### src/rtl/rst_seq_pkg.sv
// Shared state encoding, default parameter values and counter-width helper
// for the reset sequencer slice.
package rst_seq_pkg;

  typedef enum logic [2:0] {
    ST_WAIT_LOCK = 3'd0,
    ST_RELEASE   = 3'd1,
    ST_RUN       = 3'd2,
    ST_ASSERT    = 3'd3,
    ST_HOLD      = 3'd4,
    ST_ACK       = 3'd5
  } seq_state_e;

  localparam int DEF_NUM_STAGES  = 4;
  localparam int DEF_LOCK_CYCLES = 16;
  localparam int DEF_STAGE_GAP   = 8;
  localparam int DEF_HOLD_CYCLES = 4;

  // Bits needed to hold every value 0..n inclusive.
  function automatic int cnt_width(input int n);
    return $clog2(n + 1);
  endfunction

endpackage

### src/rtl/reset_sequencer_lock_filter.sv
// Lock qualifier: counts consecutive LOCK=1 samples and flags the edge on
// which the LOCK_CYCLES-th consecutive high sample is taken.
module lock_filter
  import rst_seq_pkg::*;
#(
  parameter int LOCK_CYCLES = DEF_LOCK_CYCLES
) (
  input  logic CLOCK,
  input  logic RESET,
  input  logic LOCK,
  input  logic clear,
  output logic qualified
);

  localparam int CNT_W = cnt_width(LOCK_CYCLES);

  logic [CNT_W-1:0] cnt_q;
  logic [CNT_W-1:0] cnt_d;

  // Saturating run-length counter; any low sample or clear restarts the run.
  always_comb begin
    cnt_d = cnt_q;
    if (clear || !LOCK) begin
      cnt_d = '0;
    end else if (cnt_q < CNT_W'(LOCK_CYCLES)) begin
      cnt_d = cnt_q + CNT_W'(1);
    end else begin
      cnt_d = cnt_q;
    end
  end

  // Combinational so the sequencer can act on the very edge that completes the run.
  assign qualified = LOCK & ~clear & (cnt_q >= CNT_W'(LOCK_CYCLES - 1));

  // Counter register.
  always_ff @(posedge CLOCK or negedge RESET) begin
    if (!RESET) begin
      cnt_q <= '0;
    end else begin
      cnt_q <= cnt_d;
    end
  end

endmodule

### src/rtl/reset_sequencer.sv
// Reset sequencer: qualifies lock, releases stage resets in order with a fixed
// gap, and runs the 4-phase software reset handshake with reverse-order assert.
module reset_sequencer
  import rst_seq_pkg::*;
#(
  parameter int NUM_STAGES  = DEF_NUM_STAGES,
  parameter int LOCK_CYCLES = DEF_LOCK_CYCLES,
  parameter int STAGE_GAP   = DEF_STAGE_GAP,
  parameter int HOLD_CYCLES = DEF_HOLD_CYCLES
) (
  input  logic                  CLOCK,
  input  logic                  RESET,
  input  logic                  LOCK,
  input  logic                  SW_REQ,
  output logic                  SW_ACK,
  output logic [NUM_STAGES-1:0] STAGE_RST_N,
  output logic                  READY
);

  localparam int GAP_W  = cnt_width(STAGE_GAP);
  localparam int IDX_W  = cnt_width(NUM_STAGES);
  localparam int HOLD_W = cnt_width(HOLD_CYCLES);
  localparam logic [NUM_STAGES-1:0] STAGE_ONE = NUM_STAGES'(1);

  seq_state_e            state_q, state_d;
  logic [NUM_STAGES-1:0] stage_q, stage_d;
  logic [IDX_W-1:0]      idx_q, idx_d;
  logic [GAP_W-1:0]      gap_q, gap_d;
  logic [HOLD_W-1:0]     hold_q, hold_d;
  logic                  ready_q, ready_d;
  logic                  ack_q, ack_d;
  logic                  lock_qual_s;

  lock_filter #(
    .LOCK_CYCLES(LOCK_CYCLES)
  ) u_lock_filter (
    .CLOCK    (CLOCK),
    .RESET    (RESET),
    .LOCK     (LOCK),
    .clear    (state_q != ST_WAIT_LOCK),
    .qualified(lock_qual_s)
  );

  // idx_q counts released stages; gap_q/hold_q time the spacing between edges.
  always_comb begin
    state_d = state_q;
    stage_d = stage_q;
    idx_d   = idx_q;
    gap_d   = gap_q;
    hold_d  = hold_q;
    ready_d = ready_q;
    ack_d   = ack_q;
    if ((state_q != ST_WAIT_LOCK) && !LOCK) begin
      state_d = ST_WAIT_LOCK;
      stage_d = '0;
      idx_d   = '0;
      gap_d   = '0;
      hold_d  = '0;
      ready_d = 1'b0;
      ack_d   = 1'b0;
    end else begin
      case (state_q)
        ST_WAIT_LOCK: begin
          if (lock_qual_s) begin
            stage_d = STAGE_ONE;
            idx_d   = IDX_W'(1);
            gap_d   = '0;
            state_d = ST_RELEASE;
          end else begin
            stage_d = '0;
            ready_d = 1'b0;
            ack_d   = 1'b0;
          end
        end
        ST_RELEASE: begin
          if (idx_q == IDX_W'(NUM_STAGES)) begin
            ready_d = 1'b1;
            state_d = ST_RUN;
          end else if (gap_q == GAP_W'(STAGE_GAP - 1)) begin
            stage_d = stage_q | (STAGE_ONE << idx_q);
            idx_d   = idx_q + IDX_W'(1);
            gap_d   = '0;
          end else begin
            gap_d   = gap_q + GAP_W'(1);
          end
        end
        ST_RUN: begin
          if (SW_REQ) begin
            ready_d                 = 1'b0;
            stage_d[NUM_STAGES-1]   = 1'b0;
            idx_d                   = IDX_W'(NUM_STAGES - 1);
            gap_d                   = '0;
            hold_d                  = '0;
            state_d = (NUM_STAGES == 1) ? ST_HOLD : ST_ASSERT;
          end else begin
            ready_d = 1'b1;
          end
        end
        ST_ASSERT: begin
          if (gap_q == GAP_W'(STAGE_GAP - 1)) begin
            stage_d = stage_q & ~(STAGE_ONE << (idx_q - IDX_W'(1)));
            idx_d   = idx_q - IDX_W'(1);
            gap_d   = '0;
            hold_d  = '0;
            state_d = (idx_q == IDX_W'(1)) ? ST_HOLD : ST_ASSERT;
          end else begin
            gap_d   = gap_q + GAP_W'(1);
          end
        end
        ST_HOLD: begin
          if (hold_q == HOLD_W'(HOLD_CYCLES - 1)) begin
            ack_d   = 1'b1;
            state_d = ST_ACK;
          end else begin
            hold_d  = hold_q + HOLD_W'(1);
          end
        end
        ST_ACK: begin
          if (!SW_REQ) begin
            ack_d   = 1'b0;
            hold_d  = '0;
            state_d = ST_WAIT_LOCK;
          end else begin
            ack_d   = 1'b1;
          end
        end
        default: begin
          state_d = ST_WAIT_LOCK;
          stage_d = '0;
          idx_d   = '0;
          gap_d   = '0;
          hold_d  = '0;
          ready_d = 1'b0;
          ack_d   = 1'b0;
        end
      endcase
    end
  end

  // Sequencer state and registered outputs.
  always_ff @(posedge CLOCK or negedge RESET) begin
    if (!RESET) begin
      state_q <= ST_WAIT_LOCK;
      stage_q <= '0;
      idx_q   <= '0;
      gap_q   <= '0;
      hold_q  <= '0;
      ready_q <= 1'b0;
      ack_q   <= 1'b0;
    end else begin
      state_q <= state_d;
      stage_q <= stage_d;
      idx_q   <= idx_d;
      gap_q   <= gap_d;
      hold_q  <= hold_d;
      ready_q <= ready_d;
      ack_q   <= ack_d;
    end
  end

  assign STAGE_RST_N = stage_q;
  assign READY       = ready_q;
  assign SW_ACK      = ack_q;

endmodule

### config.mk
export PLATFORM = ihp-sg13g2
export DESIGN_NAME = reset_sequencer
export DESIGN_NICKNAME = d
export VERILOG_FILES = /design/src/rtl/rst_seq_pkg.sv /design/src/rtl/reset_sequencer_lock_filter.sv /design/src/rtl/reset_sequencer.sv
export SDC_FILE = /design/constraint.sdc
export NUM_CORES = 1
export LEC_CHECK = 0
export ABC_AREA = 1
export BUFFER_PORTS_ARGS = -buffer_cell sg13g2_buf_2
export CORE_MARGIN = 25
export CORE_UTILIZATION = 40
export CTS_BUF_LIST = sg13g2_buf_16
export DETAILED_ROUTE_END_ITERATION = 7
export PLACE_DENSITY = 0.63
export SETUP_SLACK_MARGIN = 0.05
export SLEW_MARGIN = 20
export SYNTH_ARGS = -nofsm -noshare
export SYNTH_HDL_FRONTEND = slang
export SYNTH_SLANG_ARGS = --single-unit
### constraint.sdc
create_clock -name CLOCK -period 3.15 [get_ports CLOCK]
set_clock_uncertainty 0.05 [all_clocks]
set_input_delay 0.315 -clock CLOCK [delete_from_list [all_inputs] [get_ports CLOCK]]
set_output_delay 0.315 -clock CLOCK [all_outputs]
set_load 0.02 [all_outputs]
# == Word level (Yosys, flattened, before mapping) ==
# Index checks and enable logic that the tools add are counted.
# word_totals
reg_bits,24
in_bits,4
output_inout_bits,6
# op_classes
n_addsub,5
n_lt_le_gt_ge,2
n_eq_ne,24
n_shift,2
n_mux,44
bitwise,6
n_reduce_logical,19
# ops
op,n
2-to-1 mux 3 bit,16
2-to-1 mux 4 bit,9
"inequality test 3 bit, second input constant",10
one-hot mux 3 bit (5 select lines),2
one-hot mux 4 bit (5 select lines),1
one-hot mux 3 bit (6 select lines),1
one-hot mux 3 bit (4 select lines),1
AND reduction 6 bit,2
2-to-1 mux 5 bit,2
"inequality test 2 x 1 -> 1 bit, second input constant",5
AND reduction 5 bit,2
"equality test 3 x 2 -> 1 bit, second input constant",3
"equality test 3 bit, second input constant",3
2-to-1 mux 1 bit,9
OR reduction 3 bit,3
one-hot mux 1 bit (4 select lines),2
AND reduction 4 bit,2
"left shift 1 x 3 -> 4 bit, first input constant",2
"adder 3 x 1 -> 3 bit, second input constant",2
"equality test 3 x 1 -> 1 bit, second input constant",2
AND reduction 3 bit,2
"adder 5 x 1 -> 5 bit, second input constant",1
">= comparator 5 x 4 -> 1 bit, second input constant",1
"< comparator 5 bit, second input constant",1
16 further kinds,18

# == Logic depth before layout (Yosys ltp) ==
# Gate-level depths: netlist of run 1.
# depth
depth_word,7
ltp_mapped,12

# == Hierarchy ==
# Synthesis of run 1 repeated with hierarchy kept, for this count alone.
# unflattened
hier_cells,221
hier_area_um2,2888.5
# modules_own_cells
module,instances,cells_each,area_per_inst_um2,seq_area_each_um2
reset_sequencer,1,196,2467.6,930.8
lock_filter,1,25,420.9,244.9

# == Worst setup path before layout of run 1 ==
# Ideal clock, no wire load.
# synth_timing
kind,register to register
from,register state_q[0]
to,register state_q[0]
t_arrival_ns,0.917
required_time_ns,2.982
slack_ns,2.064
stages_incl_launch_ff,11
period_less_slack_ns,1.086
path_cell_list,dfrbpq_1 -> nor2_2 -> nand2_2 -> inv_2 -> nand2_2 -> nor2_2 -> nor2_2 -> nor2_2 -> nand2_2 -> nor2b_2 -> nor2_1
# synth_via
elab_chain_len,6
# synth_rtl
item,line,text
"start, declared",reset_sequencer.sv:25,"seq_state_e state_q, state_d;"
"start signal, assigned",reset_sequencer.sv:151,state_q <= state_d;
nonzero test 3 bit,"reset_sequencer.sv:40, reset_sequencer.sv:53",
NOT 1 bit,reset_sequencer_lock_filter.sv:33,assign qualified = LOCK & ~clear & (cnt_q >= CNT_W'(LOCK_CYCLES - 1));
bitwise AND 1 bit (2 in a row),reset_sequencer_lock_filter.sv:33,
inequality test 3 bit (no source line),--,
AND reduction 6 bit (no source line),--,
# Several ways; a longest one is shown, not always the timed one.
# A chain may end at the register's enable or synchronous reset.

# == Final worst setup path of run 1 ==
# layout_timing
from,register state_q[0]
to,register stage_q[0] (netlist: STAGE_RST_N[0])
# layout_via
elab_chain_len,7
# layout_rtl
item,line,text
nonzero test 3 bit,"reset_sequencer.sv:40, reset_sequencer.sv:53",
NOT 1 bit,reset_sequencer_lock_filter.sv:33,
bitwise AND 1 bit (2 in a row),reset_sequencer_lock_filter.sv:33,
2-to-1 mux 1 bit,reset_sequencer.sv:64,if (lock_qual_s) begin
one-hot mux 3 bit (4 select lines),reset_sequencer.sv:62,case (state_q)
2-to-1 mux 4 bit,reset_sequencer.sv:53,if ((state_q != ST_WAIT_LOCK) && !LOCK) begin
"end signal, assigned",reset_sequencer.sv:152,stage_q <= stage_d;
"end, declared",reset_sequencer.sv:26,"logic [NUM_STAGES-1:0] stage_q, stage_d;"
# Several ways; a longest one is shown, not always the timed one.

==> impl_metrics.json, run 1 <==
{
  "ys_seq_area_share_pct": 43.11,
  "metal3_wirelength_um": 2151,
  "layout-drive-gt1-share_pct": 13.10,
  "fmax_mhz": 728.0,
  "io_buffers": 9,
  "numCtsBuffers": 5,
  "p_per_area_mw_per_mm2": 450.1,
  "rows": 21,
  "grt_usage_pct": 3.619,
  "synthTopCellsByArea": "dfrbpq_1 (43%), nand2_1 (14%), a21oi_1 (7.3%)",
  "vias_per_cell": 5.856,
  "yosys.cell_types.count": 23,
  "core_mm2": 0.006516,
  "slew_viol_final": 0,
  "avgRoutedWirePerCell_um": 19.52,
  "rr_worst_depth": 8,
  "fin_total_pwr_mw": 1.369,
  "clk_pin_slew_ns": 0.02,
  "wl_metal2_um": 2264,
  "rsz0062_at_grt": "no",
  "r2r-start": "state_q[0]",
  "worstPathArrival_ns": 1.34,
  "syn2layout_area_growth_pct": 11.51,
  "critPathLaunch": "state_q[0]",
  "use_metal4_pct": 0,
  "finalSetupViolCount": 0,
  "start_kind": "flip-flop",
  "cts_root_buf": "buf_16",
  "worst_setup_path_end_kind": "flip-flop",
  "peakVddDrop_mv": 2.598,
  "die_w_um": 132.6,
  "grt_max_degree": 9,
  "post-cts-setup-buffers": 0,
  "ys_seq_elements": 24,
  "grt_use_metal2_pct": 8.287,
  "yosysMostFrequentCell": "nand2_1",
  "p_leak_nw": 228.1,
  "wl_metal4_um": 53,
  "endpoint": "STAGE_RST_N[0]",
  "synth_top_area_share_pct": 43.11,
  "gr-usage-metal3_pct": 6.383,
  "drv_fanout": 0,
  "cts_hold_buf": 0,
  "synthCells": 212,
  "synth_largest_area_cell": "dfrbpq_1",
  "n_tap_cell": 0,
  "final_area_mm2": 0.003041,
  "placed_cell_area_mm2": 0.002814,
  "dp.cells": 224,
  "final_cells": 229,
  "die_area_mm2": 0.01757,
  "clock_sinks": 24,
  "synth_fp_nets": 216,
  "relSlewSlack_pct": 87.66,
  "grt_busiest_layer": "Metal2",
  "final_hold_viol_count": 0,
  "drtIter0Drc": 89,
  "hold_class": "flip-flop to flip-flop",
  "ys.flop_type": "dfrbpq_1",
  "grt_pass1_wl_um": 7308,
  "drc": 0,
  "htreeDepth": 2,
  "drt_wl_total_um": 4469,
  "synth_commonest_cells": "nand2_1 (52), nor2_1 (26), dfrbpq_1 (24), a21oi_1 (22), inv_1 (22)",
  "routabilityCongestion": 0.4698,
  "diodes": 0,
  "yosys_warnings": 1,
  "worstReg2RegEnd": "STAGE_RST_N[0]",
  "antenna_found_initial": 0,
  "worst_pin_slew_ns": 0.3095,
  "io-pin-count": 10,
  "final_core_util_pct": 46.67,
  "avgSynthCellArea_um2": 12.86,
  "setup_tns_ns": 0,
  "initial_core_util_pct": 41.85,
  "ant_nets": 0,
  "status": "finished, final reports clean",
  "cap_violations": 0,
  "cts_resized": 0,
  "globalRouteOverflowTotal": 0,
  "vias": 1341,
  "layout_min_cycle_time_ns": 1.374,
  "dr.pass1.iters": 4,
  "setup_ws_ns": 1.776,
  "r2r_slack_ns": 1.78,
  "whs_ns": 0.2198,
  "synth_area_mm2": 0.002727,
  "dp_slack_ns": 1.794,
  "final_net_count": 235,
  "critPathKind": "flip-flop to flip-flop",
  "grt_pass1_vias": 1335,
  "cts_max_path_buffers": 2,
  "cp_data_required_time_ns": 3.12,
  "finalCritPeriodShare_pct": 43.61,
  "die_y_um": 132.6,
  "dp_hpwl_um": 3527,
  "clock_latency_ns": 0.13,
  "crit_fanout": 8,
  "cts_tree": "done"
}
cell families (layout without fill, tap and decap cells):
family	Yosys count	after routing	share of synthesized area (%)
simple gates	126	126	38.26
compound gates	34	34	11.38
buf+inv	26	43	6.188
flops	24	24	43.11
xor+xnor	2	2	1.065
cell type report:
class                   count  area [µm²]
flip-flops and latches     24        1176
repair buffers             13       110.7
fillers                   415        3475
inverters                  25       145.2
clock buffers               5       226.8
multi-input cells         162        1383
routing by layer:
| layer | part of all wire, % | vias to the layer above |
|---|---|---|
| Metal1 | - | 736 |
| Metal2 | 51 | 595 |
| Metal3 | 48 | 10 |
| Metal4 | 1.2 | 0 |
| Metal5 | 0 | - |
worst min path at each step:
| stage | startpoint | end | depth (start not counted) |
|---|---|---|---|
| final | gap_q[3] | gap_q[3] | 2 |
| after floorplan | gap_q[3] | gap_q[3] | 2 |
| after global placement | gap_q[3] | gap_q[3] | 2 |
| after CTS | gap_q[3] | gap_q[3] | 2 |
| after detailed placement | gap_q[3] | gap_q[3] | 2 |
| after global routing | gap_q[3] | gap_q[3] | 2 |
report_power, final:
part | switching (mW) | total, mW | internal (mW)
Clock | 0.0856 | 0.317 | 0.231
Combinational | 0.289 | 0.459 | 0.169
Sequential | 0.0603 | 0.593 | 0.533
worst max-delay path: stages, from the launching register on:
cell and delay, ns:
dfrbpq_1 0.27, inv_1 0.14, nor3_2 0.24, nand2_1 0.10, nand2_1 0.06, nand2_1 0.10
nand3_1 0.14, nand2b_1 0.10, nand2_1 0.04
cell usage in the layout (no fill, tap or decap), types with 2 or more instances in the layout:
cell type	count
dfrbpq_1	24
nand2_1	52
nor2_2	5
nor2_1	26
and2_1	2
nor3_1	10
inv_2	2
inv_1	22
nand3_1	11
buf_2	9
nand2b_1	4
nor2b_1	6
o21ai_1	11
buf_16	5
nor2b_2	3
nand2_2	4
a21oi_1	22
buf_1	4
flip-flops by register name (all words and copies together) (netlist names):
signal and cells:
u_lock_filter.cnt_q 5, STAGE_RST_N 4, gap_q 4, hold_q 3
idx_q 3, state_q 3, READY 1, SW_ACK 1
Power figures use the tool's default switching activity.
==> run 2: changes to the inputs <==
Settings changed: PLACE_DENSITY 0.63 to 0.65.
Clock period 3.15 ns to 1.2 ns, I/O delays scaled along.
==> impl_metrics.json, run 2 (synthesis gave the netlist of run 1 again) <==
{
  "status": "finished, final reports clean",
  "vias": 1481,
  "peakVddDrop_mv": 12.19,
  "drc": 0,
  "hold_class": "input port to async pin",
  "critPathMaxStageDelay_ns": 0.23,
  "rsz0062_at_grt": "yes",
  "fmax_mhz": 871.3,
  "layout_min_cycle_time_ns": 1.148,
  "initial_core_util_pct": 41.85,
  "worstPathArrival_ns": 1.11,
  "dr.pass1.iters": 4,
  "relSlewSlack_pct": 91.20,
  "fin_total_pwr_mw": 3.956,
  "final_core_util_pct": 52.05,
  "antenna_found_initial": 0,
  "core_mm2": 0.006516,
  "crit_fanout": 7,
  "cts_hold_buf": 0,
  "cts_root_buf": "buf_16",
  "worst_setup_path_end_kind": "flip-flop",
  "finalSetupViolCount": 0,
  "cap_violations": 0,
  "grt_pass1_vias": 1453,
  "layout-drive-gt1-share_pct": 24.71,
  "regMostFlops": "u_lock_filter.cnt_q",
  "cts_max_path_buffers": 2,
  "rows": 21,
  "whs_ns": 0.1553,
  "cts_tree": "done",
  "drv_fanout": 0,
  "largest_reg_flops": 5,
  "slew_viol_final": 0,
  "drt_wl_total_um": 5076,
  "io_buffers": 9,
  "dp_hpwl_um": 3945,
  "grt_usage_pct": 4.157,
  "clock_sinks": 24,
  "crit_top_cell": "nand2_2",
  "vias_per_cell": 5.718,
  "clk_pin_slew_ns": 0.02,
  "setup_ws_ns": 0.05230,
  "die_y_um": 132.6,
  "r2r_slack_ns": 0.05,
  "cp_cell_sequence": "buf_2 > nand2_1 > nor3_2 > nand2_2 > nand2_2 > nor2b_2 > a21oi_1 > nor2_1",
  "globalRouteOverflowTotal": 0,
  "layout_commonest_cell": "nand2_1",
  "syn2layout_area_growth_pct": 24.35,
  "dp_slack_ns": -0.007796,
  "n_tap_cell": 0,
  "clock_latency_ns": 0.13,
  "finalCritPeriodShare_pct": 95.64,
  "die_area_mm2": 0.01757,
  "p_leak_nw": 214.5,
  "routabilityCongestion": 0.4741,
  "critPathKind": "flip-flop to flip-flop",
  "cpMaxStageDelayCell": "dfrbpq_2",
  "final_net_count": 265,
  "diodes": 0,
  "io-pin-count": 10,
  "p_per_area_mw_per_mm2": 1166,
  "grt_pass1_wl_um": 8258,
  "grt_max_degree": 9,
  "drtIter0Drc": 112,
  "htreeDepth": 2,
  "start_kind": "flip-flop",
  "worst_pin_slew_ns": 0.2207,
  "cp_data_required_time_ns": 1.17,
  "avgRoutedWirePerCell_um": 19.60,
  "final_hold_viol_count": 0,
  "numCtsBuffers": 5,
  "ant_nets": 0,
  "final_cell_mix": "nand2_1 (40), buf_1 (28), a21oi_1 (22)",
  "die_w_um": 132.6
}
==> run 2: through the flow <==
stage | setup TNS (ns) | std cells | area, µm²
finish | 0 | 259 | 3391
detailed placement | -0.01883 | 243 | 2954
global placement | -0.03577 | 243 | 2954
CTS | 0 | 249 | 3208
floorplan | 0 | 212 | 2727
global route | -0.03148 | 259 | 3391
==> run 2: final timing paths <==
kind / endpoint / depth (start not counted) / from
max: state_q[0] / 8 / state_q[2]
min: gap_q[2] / 1 / RESET
max reg2reg: state_q[0] / 8 / state_q[2]
min reg2reg: READY / 2 / READY
max in group asynchronous: READY / 2 / RESET
min in group CLOCK: READY / 4 / SW_REQ
==> run 2: repair_timing <==
action,4_1_cts,5_1_grt
endpoints found under the setup margin,13,17
pin swaps,1,10
endpoints found under the hold margin,0,0
gates resized for setup,5,29
setup buffers,1,10
==> run 2: layer usage <==
metal / up-vias / GRT usage [%] / wire length, µm
Metal1: 792 / - / -
Metal2: 648 / 10.07 / 2590
Metal3: 41 / 6.685 / 2210
Metal4: 0 / 0.2885 / 275
Metal5: - / 0 / 0
==> run 2: final cells by class <==
class | instances | area, µm²
multi-input cells | 162 | 1466
inverters | 25 | 157.9
repair buffers | 43 | 359.3
clock buffers | 5 | 226.8
fillers | 386 | 3124
flip-flops and latches | 24 | 1181
==> run 2: critical path, delay by kind of cell (launching register included) <==
kind,cells,cell delay (ns)
simple gates,6,0.51
flops,1,0.23
compound gates,1,0.12
buf+inv,1,0.11
==> run 2: report_power, final <==
part	internal, mW	switching, mW
combinational	0.644	0.937
sequential	1.41	0.132
clock	0.606	0.229
total	2.66	1.30
